**config.mk**
```make
export PLATFORM = asap7
export DESIGN_NAME = instr_fetch_flat
export DESIGN_NICKNAME = d
export VERILOG_FILES = /design/src/rtl/instr_fetch_if.sv /design/src/rtl/instr_fetch.sv /design/src/flat_wrapper.sv
export SDC_FILE = /design/constraint.sdc
export NUM_CORES = 1
export LEC_CHECK = 0
export ABC_AREA = 0
export BUFFER_PORTS_ARGS = -buffer_cell BUFx2_ASAP7_75t_R
export CORE_AREA = 0.8 0.8 15.7 15.9
export CORNER = WC
export DETAILED_ROUTE_END_ITERATION = 12
export DIE_AREA = 0 0 16.5 16.7
export GPL_ROUTABILITY_DRIVEN = 0
export PLACE_DENSITY = 0.87
export SETUP_SLACK_MARGIN = 40.0
export SLEW_MARGIN = 20
export SYNTH_ARGS = -nofsm -noshare
export SYNTH_HDL_FRONTEND = slang
export SYNTH_SLANG_ARGS = --single-unit
```
**constraint.sdc**
```tcl
# times in ps, capacitances in fF
create_clock -name clk -period 1030 [get_ports clk]
set_input_delay 154.5 -clock clk [delete_from_list [all_inputs] [get_ports clk]]
set_output_delay 154.5 -clock clk [all_outputs]
set_load 2 [all_outputs]
```
**src/rtl/instr_fetch_if.sv**
```systemverilog
// Fetch-stage bus bundle: instruction-memory port plus the handoff to decode.
// The master side is the fetch unit; the slave side is memory/decode.
interface instr_fetch_if;
    logic        imem_req;
    logic [31:0] imem_addr;
    logic        imem_ack;
    logic [31:0] imem_rdata;
    logic [31:0] instr;
    logic [6:0]  op;
    logic        instr_valid;
    logic        instr_ready;
    logic [31:0] pc;
    logic [31:0] pcplus4;
    logic        redirect;
    logic [31:0] redirect_target;

    modport master (
        output imem_req, imem_addr, instr, op, instr_valid, pc, pcplus4,
        input  imem_ack, imem_rdata, instr_ready, redirect, redirect_target
    );

    modport slave (
        input  imem_req, imem_addr, instr, op, instr_valid, pc, pcplus4,
        output imem_ack, imem_rdata, instr_ready, redirect, redirect_target
    );
endinterface

```
**src/rtl/instr_fetch.sv**
```systemverilog
// Single-outstanding instruction fetch unit: requests one word at a time, holds it for decode
// and squashes in-flight data on redirect.
module instr_fetch #(
    parameter logic [31:0] RESET_PC  = 32'h0000_0000,
    parameter logic [31:0] NOP_INSTR = 32'h0000_0013
) (
    input  logic          clk,
    input  logic          reset,
    instr_fetch_if.master bus
);

    typedef enum logic [1:0] {StIdle, StReq, StHold, StFlush} state_e;

    state_e      state_q, state_d;
    logic [31:0] fetch_pc_q, fetch_pc_d;
    logic [31:0] pc_q, pc_d;
    logic [31:0] instr_q, instr_d;
    logic [31:0] pend_q, pend_d;
    logic        valid_q, valid_d;
    logic [31:0] target;
    logic        unused_tgt_lsbs;

    assign target          = {bus.redirect_target[31:2], 2'b00};
    assign unused_tgt_lsbs = ^bus.redirect_target[1:0];

    always_comb begin
        state_d    = state_q;
        fetch_pc_d = fetch_pc_q;
        pc_d       = pc_q;
        instr_d    = instr_q;
        pend_d     = pend_q;
        valid_d    = valid_q;
        unique case (state_q)
            StIdle: begin
                state_d = StReq;
                if (bus.redirect) begin
                    fetch_pc_d = target;
                end
            end
            StReq: begin
                if (bus.redirect) begin
                    if (bus.imem_ack) begin
                        // Returned word belongs to the squashed path; reissue at the target.
                        fetch_pc_d = target;
                    end else begin
                        pend_d  = target;
                        state_d = StFlush;
                    end
                end else if (bus.imem_ack) begin
                    instr_d = bus.imem_rdata;
                    pc_d    = fetch_pc_q;
                    valid_d = 1'b1;
                    state_d = StHold;
                end
            end
            StHold: begin
                if (bus.redirect) begin
                    fetch_pc_d = target;
                    valid_d    = 1'b0;
                    instr_d    = NOP_INSTR;
                    state_d    = StReq;
                end else if (bus.instr_ready) begin
                    fetch_pc_d = fetch_pc_q + 32'd4;
                    valid_d    = 1'b0;
                    instr_d    = NOP_INSTR;
                    state_d    = StReq;
                end
            end
            StFlush: begin
                // Request address stays put until the stale ack drains.
                if (bus.imem_ack) begin
                    fetch_pc_d = bus.redirect ? target : pend_q;
                    state_d    = StReq;
                end else if (bus.redirect) begin
                    pend_d = target;
                end
            end
            default: begin
                state_d = StIdle;
            end
        endcase
    end

    always_ff @(posedge clk) begin
        if (reset) begin
            state_q    <= StIdle;
            fetch_pc_q <= {RESET_PC[31:2], 2'b00};
            pc_q       <= RESET_PC;
            instr_q    <= NOP_INSTR;
            pend_q     <= 32'h0;
            valid_q    <= 1'b0;
        end else begin
            state_q    <= state_d;
            fetch_pc_q <= fetch_pc_d;
            pc_q       <= pc_d;
            instr_q    <= instr_d;
            pend_q     <= pend_d;
            valid_q    <= valid_d;
        end
    end

    assign bus.imem_req    = (state_q == StReq) || (state_q == StFlush);
    assign bus.imem_addr   = fetch_pc_q;
    assign bus.instr       = instr_q;
    assign bus.op          = instr_q[6:0];
    assign bus.instr_valid = valid_q;
    assign bus.pc          = pc_q;
    assign bus.pcplus4     = pc_q + 32'd4;

endmodule

```
**src/flat_wrapper.sv**
```systemverilog
// flat-port wrapper written by rule: the top's interface ports become plain ports
module instr_fetch_flat 
#(
    parameter logic [31:0] RESET_PC  = 32'h0000_0000,
    parameter logic [31:0] NOP_INSTR = 32'h0000_0013
)
  (clk, reset, bus_imem_req, bus_imem_addr, bus_instr, bus_op, bus_instr_valid, bus_pc, bus_pcplus4, bus_imem_ack, bus_imem_rdata, bus_instr_ready, bus_redirect, bus_redirect_target);
  instr_fetch_if bus_i ();
  input  logic clk;
  input  logic reset;
  output wire logic [$bits(bus_i.imem_req)-1:0] bus_imem_req;
  output wire logic [$bits(bus_i.imem_addr)-1:0] bus_imem_addr;
  output wire logic [$bits(bus_i.instr)-1:0] bus_instr;
  output wire logic [$bits(bus_i.op)-1:0] bus_op;
  output wire logic [$bits(bus_i.instr_valid)-1:0] bus_instr_valid;
  output wire logic [$bits(bus_i.pc)-1:0] bus_pc;
  output wire logic [$bits(bus_i.pcplus4)-1:0] bus_pcplus4;
  input wire logic [$bits(bus_i.imem_ack)-1:0] bus_imem_ack;
  input wire logic [$bits(bus_i.imem_rdata)-1:0] bus_imem_rdata;
  input wire logic [$bits(bus_i.instr_ready)-1:0] bus_instr_ready;
  input wire logic [$bits(bus_i.redirect)-1:0] bus_redirect;
  input wire logic [$bits(bus_i.redirect_target)-1:0] bus_redirect_target;
  assign bus_imem_req = bus_i.imem_req;
  assign bus_imem_addr = bus_i.imem_addr;
  assign bus_instr = bus_i.instr;
  assign bus_op = bus_i.op;
  assign bus_instr_valid = bus_i.instr_valid;
  assign bus_pc = bus_i.pc;
  assign bus_pcplus4 = bus_i.pcplus4;
  assign bus_i.imem_ack = bus_imem_ack;
  assign bus_i.imem_rdata = bus_imem_rdata;
  assign bus_i.instr_ready = bus_instr_ready;
  assign bus_i.redirect = bus_redirect;
  assign bus_i.redirect_target = bus_redirect_target;
  instr_fetch #(.RESET_PC(RESET_PC), .NOP_INSTR(NOP_INSTR)) u_core (.clk(clk), .reset(reset), .bus(bus_i));
endmodule
```
# Yosys cells after proc, flatten, opt, wreduce, memory -nomap -nowiden
# Cells that the tools add are included.
totals:
  wordCells: 60
  in_bits: 69
  ff_bits: 131
  output_inout_bits: 137
classes:
  bitwise_logic: 1
  reduce_logical: 9
  n_addsub: 2
  n_mux: 29
  eq_ne: 13
ops:
  columns: ["op", "count"]
  rows:
  - ["$mux W32", 14]
  - ["$pmux W32 S2", 2]
  - ["$pmux W32 S4", 1]
  - ["$add A32 B3 Y32 const B", 2]
  - ["$ne A2 B2 Y1 const B", 7]
  - ["$mux W2", 6]
  - ["$reduce_and A4 Y1", 3]
  - ["$ne A3 B3 Y1 const B", 3]
  - ["$pmux W2 S4", 1]
  - ["$reduce_and A5 Y1", 1]
  - ["$eq A2 B2 Y1 const B", 2]
  - ["$mux W1", 4]
  - ["$reduce_bool A2 Y1", 2]
  - ["$reduce_and A3 Y1", 1]
  - ["$eq A2 B1 Y1 const B", 1]
  - ["$logic_not A2 Y1", 1]
  - ["$pmux W1 S2", 1]
  - ["$logic_or A1 B1 Y1", 1]
  - ["$not A1 Y1", 1]

# Logic depth before layout (Yosys ltp)
depth:
  depth_word: 4
  mapped_depth: 8
  depth_no_buf: 5

# Worst setup path after synthesis
# No wires, ideal clock.
synth_timing:
  path_kind: "flip-flop to output port"
  start: "reg u_core.pc_q[2] (netlist: u_core.bus.pc[2])"
  end: "out bus_pcplus4[31]"
  path_buffers: 0
  t_required_ps: 875.5
  arrival_ps: 476.1
  stages_incl_launch_ff: 6
  setup_slack_ps: 399.4
  cell_sequence: "DFFHQNx1 -> OR4x2 -> OR5x2 -> OR3x2 -> OR5x1 -> XNOR2x1"
synth_via:
  elab_chain_len: 1
synth_lines:
  columns: ["element", "line", "source"]
  rows:
  - ["start: declaration", "instr_fetch.sv:16", "logic [31:0] pc_q, pc_d;"]
  - ["start signal: assignment", "instr_fetch.sv:95", "pc_q <= pc_d;"]
  - ["$add A32 B3 Y32", "instr_fetch.sv:108", "assign bus.pcplus4 = pc_q + 32'd4;"]
  - ["end: declaration", "flat_wrapper.sv:17", "output wire logic [$bits(bus_i.pcplus4)-1:0] bus_pcplus4;"]
# No other way between the ends.

# Worst setup path in the final report
# Same ends and word-level chain as after synthesis.

==> qor.txt <==
=================================================================================
CTS root buf                                                                BUFx4
Warning count from the yosys run                                                1
Count of hold-fix buffers inserted at cts                                       0
Die Footprint                                                           276 sq um
Fraction of layout cells with a size suffix above 1                         45.8%
Pins Over Slew Limit                                                            0
Startpoint class of the critical path                                        flop
TritonCTS clock tree                                                         done
Flops & latches, synth                                                        131
GRT Residual Overflow                                                           0
Critical register-to-register path endpoint                          u_core.bus.imem_addr[10]$_SDFFE_PP0P_
Setup Fix Bufs, Post-CTS                                                        0
Worst slew margin relative to its limit                                     28.3%
Overall global routing resource usage                                       10.1%
Final Hold Viols                                                                0
Most common cell after layout, fill and taps aside                          BUFx2
Max capacitance violation total                                                 0
Final antenna diode count                                                       0
Standard cell core area                                                 221 sq um
First drt pass iteration count                                                  4
Detailed-route via count                                                     8131
Number of input and output port buffers inserted                              203
Final net count                                                              1070
Cts repair resizes                                                              0
Critical Path, Cell by Cell                                          OR4x2 > OR5x2 > OR3x2 > OR5x1 > XNOR2x1 > BUFx2
Most used cells in the layout excluding fill and tap cells           BUFx2, DFFHQNx1, INVx1
Worst slack at placement                                                   364 ps
Path type of the worst setup path                                         reg2out
Required time at the endpoint of the critical path                         876 ps
Post-Syn Area                                                           109 sq um
First-pass GRT wire length                                                3.55 mm
Post-Syn Instances                                                            904
Result of the run                                                       completed
Type of the tightest min-delay check                                       in2reg
Worst Setup Slack, final                                                   235 ps
Area growth from synthesis to layout                                        15.5%
Worst clock skew                                                          8.94 ps
Syn Nets                                                                      973
Power density over cell area                                         2760 nW/um^2
Yosys cell types                                                               38
Horizontal die dimension                                                  16.5 um
Number of filler cells placed in the layout                                  1103
Area occupied by multi-input gates                                     55.1 sq um
Half-perimeter wire length of the detailed placement result               1.71 mm
Number of H-tree branching levels                                               4
Crit path max fanout                                                            5
Count of nets left with antenna violations after detail routing                 0
Max VDD drop                                                              1140 uV
Type of destination of the critical path                               output pin
Routed wire length                                                        2.33 mm
Setup TNS                                                                    0 ps
Cell at the slowest stage of the critical path                              OR5x2
Number of global-route vias before repair                                    7294
Shortest period the worst path allows                                      795 ps
Starting Density                                                            49.4%
Least-Margin Pin Slew                                                      230 ps
Worst endpoint data arrival time                                           640 ps
CTS buffer count                                                               17
Die Ht                                                                    16.7 um
FF-to-FF Start                                                       u_core.state_q[0]$_SDFFE_PP0P_
Io pins                                                                       206
Number of standard-cell rows in the floorplan                                  55
Share of the cycle needed by the critical path after routing                77.2%
Largest net degree at the start of global routing                              94
Footprint of the flip-flops and latches                                38.2 sq um
Min-Delay Path Depth                                                            3
Number of buffers between clock root and the deepest sink                       2
Detailed-route wire length per cell                                       2.07 um
Static Leakage                                                            1690 nW
DRC violation count after routing                                               0
Later-pin clock latency in the skew report                                 125 ps
Register area share after synthesis                                         35.1%
Critical path capture point                                          bus_pcplus4[31]
Clock slew seen by the registers of the worst setup and hold paths          22 ps
First-iteration detailed-routing DRC count                                    205
Total Power                                                              0.347 mW
Post-synthesis area per instance                                      0.120 sq um
Worst reg-to-reg path cell count                                                6
Crit. Startpoint                                                     u_core.bus.pc[2]$_SDFFE_PP0P_
Upper clock frequency limit                                              1260 MHz
Register-to-register path setup slack                                      473 ps
CP max stage delay                                                         104 ps
RSZ-0062 raised after global routing                                        false
Count of endpoints failing setup in the final report                            0
Total number of clock tree sinks                                              131
Routed via count divided by cell count                                       7.23
=================================================================================
through the flow:
| stage | instances | instance area, sq um | utilization, % | hold WS [ps] |
|---|---|---|---|---|
| floorplan | 904 | 109 | - | 87.2 |
| global placement | 1088 | 118 | 53.3 | 89.3 |
| detailed placement | 1090 | 118 | 53.6 | 89.5 |
| CTS | 1122 | 125 | 56.7 | 61.5 |
| global route | 1124 | 126 | 57.0 | 59.8 |
| finish | 1124 | 126 | 57.0 | 64.7 |
critical path, delay by kind of cell, from the launching register on:
kind                      cells  cell delay, ps
xor gates and xnor gates      1              36
buffers and inverters         1              35
DFF                           1             100
and+or+nand+nor               4             346
area by class of cell:
class	instances	area share, %
repair buffers	212	13.1
clock inverters	3	0.255
multi-input cells	508	43.8
flip-flops and latches	131	30.4
inverters	131	4.58
well taps	110	2.55
clock buffers	29	5.34
synthesized netlist by cell type (all sizes together):
| cell | number | area share, % |
|---|---|---|
| NAND2 | 102 | 8.2 |
| AOI21 | 11 | 1.2 |
| AND5 | 2 | 0.21 |
| XNOR2 | 22 | 3.3 |
| OA21 | 75 | 7.0 |
| AO221 | 7 | 0.94 |
| AO22 | 5 | 0.60 |
| OA22 | 13 | 1.7 |
| AOI211 | 2 | 0.32 |
| OAI21 | 11 | 1.2 |
| AO222 | 2 | 0.32 |
| AO32 | 3 | 0.32 |
| AO21 | 26 | 2.1 |
| AOI221 | 9 | 1.7 |
| AND3 | 6 | 0.48 |
| AO211 | 1 | 0.21 |
| OAI22 | 3 | 0.40 |
| OR4 | 24 | 2.3 |
| AND4 | 6 | 0.56 |
| OR2 | 14 | 1.2 |
| AND2 | 10 | 0.80 |
| NOR3 | 3 | 0.44 |
| OA211 | 71 | 7.6 |
| OA31 | 6 | 1.2 |
| OR3 | 30 | 2.4 |
| OR5 | 7 | 0.76 |
| DFFHQN | 131 | 35 |
| INV | 131 | 5.3 |
| XOR2 | 1 | 0.15 |
| BUF | 134 | 9.1 |
| NOR2 | 36 | 2.9 |
kinds of logic (layout without fill, tap and decap cells):
group,Yosys count,after routing,share of synthesized area [%]
compound gates,245,245,26.8
xor+xnor,23,23,3.44
buf+inv,265,375,14.3
flops,131,131,35.1
simple gates,240,240,20.3
how the worst min path moves through the flow:
stage                     slack, ps                          endpoint                          start
final                            65  u_core.bus.instr[1]$_SDFFE_PP1P_              bus_imem_rdata[1]
after floorplan                  87     u_core.pend_q[0]$_SDFFE_PP0P_  u_core.pend_q[0]$_SDFFE_PP0P_
after global placement           89     u_core.pend_q[1]$_SDFFE_PP0P_  u_core.pend_q[1]$_SDFFE_PP0P_
after detailed placement         90     u_core.pend_q[1]$_SDFFE_PP0P_  u_core.pend_q[1]$_SDFFE_PP0P_
after global routing             60  u_core.bus.instr[4]$_SDFFE_PP1P_              bus_imem_rdata[4]
after CTS                        61  u_core.bus.instr[1]$_SDFFE_PP1P_              bus_imem_rdata[1]
power breakdown:
| group | internal (mW) | switching, mW |
|---|---|---|
| Sequential | 0.128 | 0.00754 |
| Combinational | 0.0246 | 0.0254 |
| Clock | 0.110 | 0.0497 |
layer usage:
layer,wire length (um),GRT usage (%),up-vias
M3,1050,18.9,573
M2,884,23.3,4242
M1,-,-,3162
M6,0,0,0
M4,270,3.79,154
M7,0,0,-
M5,122,3.50,0
sequential cells by signal (all words and copies together), names as in the netlist:
signal,cells
u_core.state_q,2
u_core.bus.instr,32
u_core.bus.pc,32
u_core.bus.imem_addr,32
u_core.bus.instr_valid,1
u_core.pend_q,32
No activity file was read; power rests on OpenSTA's default activity.
